$ cat src/rtl/senha_game_ctrl_if.sv
// Guess/key inputs and result outputs of the password game controller.
// master drives the switches and key; slave is the controller.
interface senha_game_ctrl_if;
  logic [6:0] SW;
  logic       enter;
  logic [2:0] match_count;
  logic       match_valid;
  logic [1:0] level;
  logic [2:0] tries_left;
  logic       win;
  logic       lose;

  modport master (
    output SW, enter,
    input  match_count, match_valid, level, tries_left, win, lose
  );

  modport slave (
    input  SW, enter,
    output match_count, match_valid, level, tries_left, win, lose
  );
endinterface

$ cat src/rtl/senha_game_ctrl.sv
// Password game: debounced key, 3-level secret match, tries and win/lose; GAME_RETRY_EN allows restart.
// match_valid strobes 2 cycles after the debounced key rises; no backpressure, the strobe is fire-and-forget.
module senha_game_ctrl #(
  parameter int         DEB_CYCLES = 500000,
  parameter int         MAX_TRIES  = 5,
  parameter logic [6:0] SENHA1     = 7'b0000000,
  parameter logic [6:0] SENHA2     = 7'b0000001,
  parameter logic [6:0] SENHA3     = 7'b1010101
) (
  input logic           clk,
  input logic           rst_n,
  senha_game_ctrl_if.slave bus
);

  localparam int CW = $clog2(DEB_CYCLES);

  typedef enum logic [2:0] {IDLE, CHECK, WAIT_REL, WIN, LOSE} state_t;

  state_t     state;
  logic [1:0] sync_q;
  logic       key_db;
  logic       key_db_q;
  logic [CW-1:0] deb_cnt;
  logic [6:0] guess_q;
  logic [6:0] secret;
  logic [2:0] hits;
  logic       press;

  logic [2:0] match_count_q;
  logic       match_valid_q;
  logic [1:0] level_q;
  logic [2:0] tries_q;
  logic       win_q;
  logic       lose_q;

  function automatic logic [2:0] popcount7(input logic [6:0] v);
    logic [2:0] n;
    n = '0;
    for (int i = 0; i < 7; i++) n = n + 3'(v[i]);
    return n;
  endfunction

  always_comb begin
    secret = SENHA3;
    case (level_q)
      2'd0:    secret = SENHA1;
      2'd1:    secret = SENHA2;
      default: secret = SENHA3;
    endcase
  end

  assign hits  = popcount7(~(guess_q ^ secret));
  assign press = key_db & ~key_db_q;

  // Flops reset to 1 so a key held through reset looks already pressed.
  always_ff @(posedge clk or negedge rst_n) begin
    if (!rst_n) begin
      sync_q   <= 2'b11;
      key_db   <= 1'b1;
      key_db_q <= 1'b1;
      deb_cnt  <= '0;
    end else begin
      sync_q   <= {sync_q[0], bus.enter};
      key_db_q <= key_db;
      if (sync_q[1] == key_db) begin
        deb_cnt <= '0;
      end else if (deb_cnt == CW'(DEB_CYCLES - 1)) begin
        deb_cnt <= '0;
        key_db  <= sync_q[1];
      end else begin
        deb_cnt <= deb_cnt + 1'b1;
      end
    end
  end

  always_ff @(posedge clk or negedge rst_n) begin
    if (!rst_n) begin
      state         <= WAIT_REL;
      guess_q       <= '0;
      match_count_q <= '0;
      match_valid_q <= 1'b0;
      level_q       <= '0;
      tries_q       <= 3'(MAX_TRIES);
      win_q         <= 1'b0;
      lose_q        <= 1'b0;
    end else begin
      match_valid_q <= 1'b0;
      case (state)
        IDLE: begin
          if (press) begin
            guess_q <= bus.SW;
            state   <= CHECK;
          end
        end
        CHECK: begin
          match_count_q <= hits;
          match_valid_q <= 1'b1;
          state         <= WAIT_REL;
          if (hits == 3'd7) begin
            if (level_q < 2'd2) begin
              level_q <= level_q + 1'b1;
              tries_q <= 3'(MAX_TRIES);
            end else begin
              win_q <= 1'b1;
              state <= WIN;
            end
          end else if (tries_q > 3'd1) begin
            tries_q <= tries_q - 1'b1;
          end else begin
            tries_q <= '0;
            lose_q  <= 1'b1;
            state   <= LOSE;
          end
        end
        WAIT_REL: begin
          if (!key_db) state <= IDLE;
        end
        WIN, LOSE: begin
`ifdef GAME_RETRY_EN
          // Restart press is swallowed: WAIT_REL needs a release first.
          if (press) begin
            level_q       <= '0;
            tries_q       <= 3'(MAX_TRIES);
            win_q         <= 1'b0;
            lose_q        <= 1'b0;
            match_count_q <= '0;
            state         <= WAIT_REL;
          end
`else
          state <= state;
`endif
        end
        default: state <= WAIT_REL;
      endcase
    end
  end

  assign bus.match_count = match_count_q;
  assign bus.match_valid = match_valid_q;
  assign bus.level       = level_q;
  assign bus.tries_left  = tries_q;
  assign bus.win         = win_q;
  assign bus.lose        = lose_q;

endmodule

$ cat src/flat_wrapper.sv
// flat-port wrapper written by rule: the top's interface ports become plain ports
module senha_game_ctrl_flat 
#(
  parameter int         DEB_CYCLES = 500000,
  parameter int         MAX_TRIES  = 5,
  parameter logic [6:0] SENHA1     = 7'b0000000,
  parameter logic [6:0] SENHA2     = 7'b0000001,
  parameter logic [6:0] SENHA3     = 7'b1010101
)
  (clk, rst_n, bus_SW, bus_enter, bus_match_count, bus_match_valid, bus_level, bus_tries_left, bus_win, bus_lose);
  senha_game_ctrl_if bus_i ();
  input logic clk;
  input logic rst_n;
  input wire logic [$bits(bus_i.SW)-1:0] bus_SW;
  input wire logic [$bits(bus_i.enter)-1:0] bus_enter;
  output wire logic [$bits(bus_i.match_count)-1:0] bus_match_count;
  output wire logic [$bits(bus_i.match_valid)-1:0] bus_match_valid;
  output wire logic [$bits(bus_i.level)-1:0] bus_level;
  output wire logic [$bits(bus_i.tries_left)-1:0] bus_tries_left;
  output wire logic [$bits(bus_i.win)-1:0] bus_win;
  output wire logic [$bits(bus_i.lose)-1:0] bus_lose;
  assign bus_i.SW = bus_SW;
  assign bus_i.enter = bus_enter;
  assign bus_match_count = bus_i.match_count;
  assign bus_match_valid = bus_i.match_valid;
  assign bus_level = bus_i.level;
  assign bus_tries_left = bus_i.tries_left;
  assign bus_win = bus_i.win;
  assign bus_lose = bus_i.lose;
  senha_game_ctrl #(.DEB_CYCLES(DEB_CYCLES), .MAX_TRIES(MAX_TRIES), .SENHA1(SENHA1), .SENHA2(SENHA2), .SENHA3(SENHA3)) u_core (.clk(clk), .rst_n(rst_n), .bus(bus_i));
endmodule
$ cat config.mk
export PLATFORM = asap7
export DESIGN_NAME = senha_game_ctrl_flat
export DESIGN_NICKNAME = d
export VERILOG_FILES = /design/src/rtl/senha_game_ctrl_if.sv /design/src/rtl/senha_game_ctrl.sv /design/src/flat_wrapper.sv
export SDC_FILE = /design/constraint.sdc
export NUM_CORES = 1
export LEC_CHECK = 0
export BUFFER_PORTS_ARGS = -buffer_cell BUFx2_ASAP7_75t_R
export CORE_ASPECT_RATIO = 0.6
export CORE_MARGIN = 1.2
export CORE_UTILIZATION = 40
export CORNER = TC
export DETAILED_ROUTE_END_ITERATION = 7
export SYNTH_ARGS = -nofsm -noshare
export SYNTH_HDL_FRONTEND = slang
export SYNTH_SLANG_ARGS = --single-unit
$ cat constraint.sdc
# times in ps, capacitances in fF
create_clock -name clk -period 460 [get_ports clk]
set_input_delay 92 -clock clk [delete_from_list [all_inputs] [get_ports clk]]
set_output_delay 92 -clock clk [all_outputs]
set_load 2 [all_outputs]
* Word level (Yosys, flattened, before mapping)
Index checks and enable logic that the tools add are counted.
** Cells by class
- Bitwise gates (word level) :: 9
- Muxes and demuxes :: 13
- Reduce and logical (&&, ||, !) cells :: 10
- Equal/unequal tests :: 11
- Magnitude comparators :: 2
- Add/subtract/negate cells :: 9
** Operator list (number)
- 2-to-1 mux 19 bit :: 2
- 2-to-1 mux 3 bit :: 7
- adder 19 x 1 -> 19 bit, second input constant :: 1
- equality test 19 bit, second input constant :: 1
- adder 3 x 1 -> 3 bit :: 5
- one-hot mux 7 bit (2 select lines) :: 1
- one-hot mux 3 bit (4 select lines) :: 1
- AND reduction 3 bit :: 4
- inverter 7 bit :: 1
- bitwise XOR 7 bit :: 1
- equality test 3 x 2 -> 1 bit, second input constant :: 2
- equality test 3 bit, second input constant :: 2
- inverter 1 bit :: 6
- AND reduction 2 bit :: 3
- inequality test 2 bit, second input constant :: 2
- equality test 3 x 1 -> 1 bit, second input constant :: 1
- > comparator 3 x 1 -> 1 bit, second input constant :: 1
- zero test 3 bit :: 1
- subtractor 3 x 1 -> 3 bit, second input constant :: 1
- adder 1 x 1 -> 2 bit :: 1
- adder 2 x 1 -> 2 bit, second input constant :: 1
- equality test 2 x 1 -> 1 bit, second input constant :: 1
- zero test 2 bit :: 1
- < comparator 2 bit, second input constant :: 1
- other kinds (5) :: 6
** Storage, ports and cells
- Word-level logic and storage cells :: 66
- Bits of input ports :: 10
- Bits in registers :: 44
- Output and inout bits :: 11

* Logic depth before layout (Yosys ltp)
Gate-level depths: netlist of run 1.
- Depth after elaboration :: 13
- Depth in mapped cells :: 12
- Depth with buffers taken out :: 11

* Least setup slack after synthesis of run 1
OpenSTA, ideal clock, no wires.
- Kind :: reg2reg
- Start point :: reg u_core.level_q[1] (netlist: u_core.bus.level[1])
- End point :: reg u_core.tries_q[0] (netlist: u_core.bus.tries_left[0])
- Data required time :: 451.5 ps
- Clock period less this slack :: 504.6 ps
- Arrival :: 496.1 ps
- Library setup time :: 8.5 ps
- Buffers on the path :: 1
- Slack :: -44.6 ps
- Cell stages (with the launch flop) :: 13
- Cell sequence :: DFFASRHQNx1 > BUFx2 > AND2x2 > XNOR2x2 > XOR2x2 > FAx1 > FAx1 > INVx1 > FAx1 > NAND3x1 > AND2x2 > OAI21x1 > OA211x2
** On the way
- Word-level cells in the longest chain between the ends :: 13
- Elaborated cells between the ends (all ways) :: 16
- Classes of those cells :: add/sub: 6; order compare: 1; eq/ne: 3; mux: 2; bitwise: 2; reduce/logical: 2
** RTL lines
- from (decl) :: RTL line senha_game_ctrl.sv:31 : logic [1:0] level_q;
- from (signal assigned) :: RTL line senha_game_ctrl.sv:101 : level_q <= level_q + 1'b1;
- equality test 2 x 1 -> 1 bit / zero test 2 bit (equally long branches) :: RTL line senha_game_ctrl.sv:45 : case (level_q)
- one-hot mux 7 bit (2 select lines) :: RTL line senha_game_ctrl.sv:45
- bitwise XOR 7 bit :: RTL line senha_game_ctrl.sv:52 : assign hits = popcount7(~(guess_q ^ secret));
- inverter 7 bit :: RTL line senha_game_ctrl.sv:52
- adder 1 x 1 -> 2 bit :: RTL line senha_game_ctrl.sv:39 : for (int i = 0; i < 7; i++) n = n + 3'(v[i]);
- adder 3 x 1 -> 3 bit (5 in series) :: RTL line senha_game_ctrl.sv:39
- equality test 3 bit :: RTL line senha_game_ctrl.sv:99 : if (hits == 3'd7) begin
- inequality test 2 bit (no line)
- AND reduction 2 bit (no line)
- to (signal assigned) :: RTL line senha_game_ctrl.sv:83 : tries_q <= 3'(MAX_TRIES);
- to (signal assigned) :: RTL line senha_game_ctrl.sv:102 : tries_q <= 3'(MAX_TRIES);
- to (signal assigned) :: RTL line senha_game_ctrl.sv:108 : tries_q <= tries_q - 1'b1;
- to (decl) :: RTL line senha_game_ctrl.sv:32 : logic [2:0] tries_q;
Parallel ways exist; a longest one is shown, timed or not.
A chain may end at the register's enable or synchronous reset.

* Worst setup path after layout of run 1
- Start point :: reg u_core.level_q[0] (netlist: u_core.bus.level[0])
- End point :: reg u_core.tries_q[2] (netlist: u_core.bus.tries_left[2])
The elaborated chain is that of the path after synthesis.

==> flow_summary.ini, run 1 <==
[outcome]
status = complete, but fails checks
violations = setup timing

[synth]
yosysWarnings = 1
avgSynthCellArea_um2 = 0.156
ys_seq_elements = 44
syn_inst = 199
synth_cell_type_count = 26
syn_area_um2 = 31.1
yosysSeqAreaShare_pct = 53.6

[detailed_routing]
vias_per_cell = 6.35
routedWlPerCell_um = 1.58
drtAntennaViolNets = 0
firstDrtPassIters = 2
drc_errors = 0
wirelength_um = 511
drt_iter0_markers = 50
vias = 2050

[sta]
setup_ws_ps = -3.45
setup_tns_ps = -3.45
worst_slew_pin_slew_ps = 209
max_freq_ghz = 2.16
fin_crit_sh_pct = 101
setup-violations-final = 1
rsz0062_at_grt = yes
hold_violations = 0
finClkSkew_ps = 3.25
period_minus_slack_ps = 463
hold_slack_ps = 33.7
final_max_slew_viol_count = 0
max-slew-margin-rel_pct = 34.8

[setup_path]
crit_family = adder cells
crit_fanout = 3
arrival_ps = 505
start_kind = register
crit_buf_inv = 2
worst_path_max_delay_cell = FAx1
rr_worst_depth = 12
end_kind = register
crit_cells = 12
cp_slowest_stage_delay_ps = 65
crit_top_cell = FAx1
crit_type = reg2reg
path_cells = AND2x4 -> XNOR2x2 -> XOR2x2 -> FAx1 -> FAx1 -> INVx1 -> FAx1 -> BUFx3 -> AND3x2 -> AO21x1 -> OA21x2 -> OR2x2
crit_required_ps = 502

[grt]
overflow = 0
grt_max_degree = 45
grt_pass1_vias = 1703
track_usage_pct = 5.15
grt_pass1_wl_um = 850

[floorplan]
dieArea_um2 = 127
die_w_um = 13.8
rows = 24
ios = 21
core_um2 = 73.5
fp.dieH_um = 9.23
floorplan.initialDensity_pct = 42.3

[layout]
fin_nets = 287
insertedDiodeCount = 0
layoutNonFillerInstCount = 323
fin_util_pct = 51.0
fill_cells = 405
drive_gt1_share_pct = 26.5
fin_area_um2 = 37.5
syn2layout_area_growth_pct = 20.5

[power]
p_comb_share_pct = 6.1
p_switching_mw = 0.0433
p_seq_share_pct = 45.7
sw_frac_of_total_pct = 30.7
power_per_cell_area_nw_per_um2 = 3770
ir_drop_uv = 1100
internal_power_mw = 0.0979
leakagePower_nw = 28.5
clock_power_share_pct = 48.2

[clock_tree]
cts_num_sinks = 44
cts_hold_buffers = 0
htreeDepth = 2
root_buffer = BUFx4
insertion_delay_ps = 56
clk_path_buf_depth = 2
cts_buffers = 5
cts_tree = built
clk_pin_slew_worst_paths_ps = 24

[min_path]
min_path_type = in2reg
holdPathStages = 1

[flow_run]
max-cap-violations = 0

[placed_design]
dp_hpwl_um = 373
io_buffers = 20
routabilityCongestion = 0.545
placed_area_um2 = 35.9
dpl.cell_count = 309
[routing by layer]
metal	wire length [µm]	track usage [%]	vias up
M7	0	0	-
M6	0	0	0
M5	9	1.22	0
M4	50	2.43	16
M3	200	7.45	114
M2	251	14.4	1155
M1	-	-	765
[state kept, by name, summed over array words and instances (netlist names)]
| register | count |
|---|---|
| u_core.guess_q | 7 |
| u_core.key_db | 1 |
| u_core.key_db_q | 1 |
| u_core.bus.level | 2 |
| u_core.state | 3 |
| u_core.bus.match_valid | 1 |
| u_core.deb_cnt | 19 |
| u_core.bus.match_count | 3 |
| u_core.sync_q | 2 |
| u_core.bus.lose | 1 |
| u_core.bus.tries_left | 3 |
| u_core.bus.win | 1 |
[metrics by stage]
step | total power [mW] | setup WS, ps
after floorplan | 0.0716 | -38.1
after global placement | 0.0754 | -47.3
after detailed placement | 0.0754 | -53.2
after CTS | 0.143 | -5.81
after global routing | 0.147 | -16.6
final | 0.141 | -3.45
[cells in the mapped netlist]
cell | n | area [µm²]
OR2x2 | 4 | 0.350
OR5x1 | 5 | 0.583
INVx1 | 24 | 1.05
NAND2x1 | 17 | 1.49
AND3x1 | 18 | 1.57
OA21x2 | 7 | 0.714
AND4x1 | 5 | 0.510
AO21x1 | 11 | 0.962
FAx1 | 3 | 0.612
AO32x1 | 1 | 0.117
BUFx2 | 5 | 0.365
XOR2x2 | 6 | 0.962
AND3x2 | 1 | 0.102
TIEHIx1 | 1 | 0.0437
NAND3x1 | 1 | 0.160
OA211x2 | 2 | 0.233
DFFASRHQNx1 | 44 | 16.7
AND5x1 | 2 | 0.233
AOI21x1 | 3 | 0.350
XNOR2x2 | 5 | 0.802
NOR2x1 | 10 | 0.875
OR3x1 | 8 | 0.700
AO22x1 | 1 | 0.131
OAI21x1 | 5 | 0.583
OR4x1 | 3 | 0.306
AND2x2 | 7 | 0.612
[area by class of cell]
type                            instances  area, µm²  area share [%]
Clock buffer                            7      0.787            2.10
Clock inverter                          1     0.0729           0.194
Inverter                               24       1.05            2.80
Multi-Input combinational cell        125       13.2            35.2
Sequential cell                        44       16.7            44.5
Tap cell                               48       1.40            3.73
Tie cell                               44       1.92            5.13
Timing Repair Buffer                   30       2.39            6.38
[path summary, 6_finish.rpt]
check,slack (ps),endpoint,from
max in group asynchronous,297,u_core.bus.tries_left[0],rst_n
worst min-delay path,34,u_core.sync_q[0],bus_enter
worst max-delay path,-3,u_core.bus.tries_left[2],u_core.bus.level[0]
worst min register to register,45,u_core.sync_q[1],u_core.sync_q[0]
min in group asynchronous,68,u_core.deb_cnt[18],rst_n
worst max register to register,-3,u_core.bus.tries_left[2],u_core.bus.level[0]
[power groups by stage]
stage,sequential (mW),clock [mW],combinational [mW]
2_1_floorplan,0.0666,0,0.00497
3_3_place_gp,0.0667,0,0.00867
3_5_place_dp,0.0667,0,0.00865
4_1_cts,0.0646,0.0698,0.00868
5_1_grt,0.0646,0.0729,0.00942
6_report,0.0646,0.0680,0.00864
[cells by family after synthesis]
logic type | share of synthesized area (%)
other cells | 0.141
compound gates | 9.94
flops | 53.6
buf+inv | 4.55
fa+ha+maj | 1.97
xor+xnor | 5.67
simple gates | 24.1
[timing repair]
action                                 in CTS  in global routing
setup endpoints to repair                  12                  9
endpoints found under the hold margin       0                  0
resized for setup                           0                  4
setup buffers                               3                  3
pin swaps                                   2                  6
[cells in the final DEF, fill, tap and decap left out, types with 6 or more instances in the layout]
master	count
AO21x1	11
NAND2x1	17
OA21x2	7
INVx1	24
AND2x2	6
TIEHIx1	44
XOR2x2	6
BUFx3	9
BUFx2	21
DFFASRHQNx1	44
OR3x1	8
NOR2x1	10
AND3x1	16
Note: power is estimated with default switching activity, not from simulation.
==> run 2: changes to the inputs <==
- CTS_BUF_LIST: unset -> BUFx4_ASAP7_75t_R BUFx8_ASAP7_75t_R
==> run 2 against run 1 <==
Net effect: count of clock-buffer cells in the layout shrank 1; non-clock buffer count is the same; largest cell class unchanged; worst hold slack lost 0.35 ps; the run still ends with setup timing unresolved; total power shrank 4.7%; highest routed layer unchanged.
==> flow_summary.ini, run 2 (synthesized netlist as in run 1, its figures left out) <==
[layout]
insertedDiodeCount = 0
largest_register_ffs = 19
layoutNonFillerInstCount = 323
most-common-layout-cells = DFFASRHQNx1 (44), TIEHIx1 (44), INVx1 (24), BUFx2 (20), NAND2x1 (17)
fin_nets = 287
syn2layout_area_growth_pct = 20.2
fin_util_pct = 50.9
drive_gt1_share_pct = 26.5
top_register = u_core.deb_cnt
largestRegisters = u_core.deb_cnt: 19 flops, u_core.guess_q: 7 flops

[sta]
final_max_slew_viol_count = 0
worst_slew_pin_slew_ps = 211
max_freq_ghz = 2.16
period_minus_slack_ps = 464
setup-violations-final = 1
setup_tns_ps = -3.78
rsz0062_at_grt = yes
setup_ws_ps = -3.78
finClkSkew_ps = 3.30
hold_violations = 0
fin_crit_sh_pct = 101
max-slew-margin-rel_pct = 34.0

[floorplan]
rows = 24
die_w_um = 13.8
fp.dieH_um = 9.23
ios = 21
dieArea_um2 = 127
floorplan.initialDensity_pct = 42.3
core_um2 = 73.5

[clock_tree]
clk_pin_slew_worst_paths_ps = 24
insertion_delay_ps = 57
cts_buffers = 5
cts_num_sinks = 44
htreeDepth = 2
cts_hold_buffers = 0
cts_tree = built
clk_path_buf_depth = 2
root_buffer = BUFx4

[detailed_routing]
routedWlPerCell_um = 1.60
vias_per_cell = 6.34
drc_errors = 0
wirelength_um = 516
wl_m4_um = 46
drt_iter0_markers = 52
wl_m2_um = 256
firstDrtPassIters = 4
vias = 2047
wl_m3_um = 203
drtAntennaViolNets = 0

[power]
p_comb_share_pct = 6.4
clock_power_share_pct = 45.6
sw_frac_of_total_pct = 32.3
internal_power_mw = 0.0911
ir_drop_uv = 1060
leakagePower_nw = 28.3
power_per_cell_area_nw_per_um2 = 3600
p_switching_mw = 0.0435
p_seq_share_pct = 48.0

[grt]
grt_pass1_wl_um = 850
grt_max_degree = 45
track_usage_pct = 5.20
overflow = 0
grt_pass1_vias = 1706

[setup_path]
crit_required_ps = 502
end_kind = register
arrival_ps = 505
crit_fanout = 3
start_kind = register
rr_worst_depth = 12
crit_type = reg2reg

[min_path]
min_path_type = in2reg
holdPathStages = 1

[placed_design]
routabilityCongestion = 0.545
dpl.cell_count = 309
io_buffers = 20
dp_hpwl_um = 373

[outcome]
status = complete, but fails checks
violations = setup timing

[flow_run]
max-cap-violations = 0
[run 2: worst paths after layout]
check	endpoint	from	slack (ps)
setup reg to reg	u_core.bus.tries_left[2]	u_core.bus.level[0]	-4
setup / recovery	u_core.bus.tries_left[2]	u_core.bus.level[0]	-4
hold reg to reg	u_core.sync_q[1]	u_core.sync_q[0]	44
max in group asynchronous	u_core.bus.tries_left[0]	rst_n	295
min in group asynchronous	u_core.deb_cnt[18]	rst_n	68
hold / removal	u_core.sync_q[0]	bus_enter	33
[run 2: repair_timing]
action,in CTS,in global routing
setup endpoints to repair,12,9
pin swaps,2,6
gates cloned,0,0
resized for setup,0,4
setup buffers,3,3
[run 2: final cells by class]
| type | count | area [µm²] |
|---|---|---|
| flip-flops and latches | 44 | 16.7 |
| fillers | 400 | 36.1 |
| clock inverters | 2 | 0.131 |
| tie cells | 44 | 1.92 |
| well taps | 48 | 1.40 |
| repair buffers | 30 | 2.39 |
| multi-input cells | 125 | 13.2 |
| inverters | 24 | 1.05 |
| clock buffers | 6 | 0.612 |
[run 2: power by group through the flow]
| stage | combinational (mW) | sequential, mW | clock (mW) |
|---|---|---|---|
| 2_1_floorplan | 0.00497 | 0.0666 | 0 |
| 3_3_place_gp | 0.00867 | 0.0667 | 0 |
| 5_1_grt | 0.00942 | 0.0646 | 0.0665 |
| 6_report | 0.00866 | 0.0646 | 0.0614 |
| 3_5_place_dp | 0.00865 | 0.0667 | 0 |
| 4_1_cts | 0.00868 | 0.0646 | 0.0630 |
[run 2: critical path, cell delays in order (launching register included)]
cell and delay (ps):
DFFASRHQNx1 64, AND2x4 23, XNOR2x2 36, XOR2x2 36, FAx1 65, FAx1 37
INVx1 21, FAx1 38, BUFx3 28, AND3x2 34, AO21x1 25, OA21x2 23
OR2x2 18
[run 2: metal layers]
metal  vias up  GRT usage [%]  share of wire [%]
M7           -              0                  0
M6           0              0                  0
M5           0           1.41                2.1
M4          18           2.43                8.9
M3          90           7.50                 39
M2        1174           14.4                 50
M1         765              -                  -
[run 2: per-stage QoR]
step           power, mW  hold slack, ps  cell area [µm²]  setup slack [ps]
2_1_floorplan     0.0716            46.6             33.1             -38.1
3_3_place_gp      0.0754            47.1             35.9             -47.3
3_5_place_dp      0.0754            47.5             35.9             -53.2
4_1_cts            0.136            32.2             36.9             -5.75
5_1_grt            0.141            30.5             37.4             -17.4
6_report           0.135            33.4             37.4             -3.78
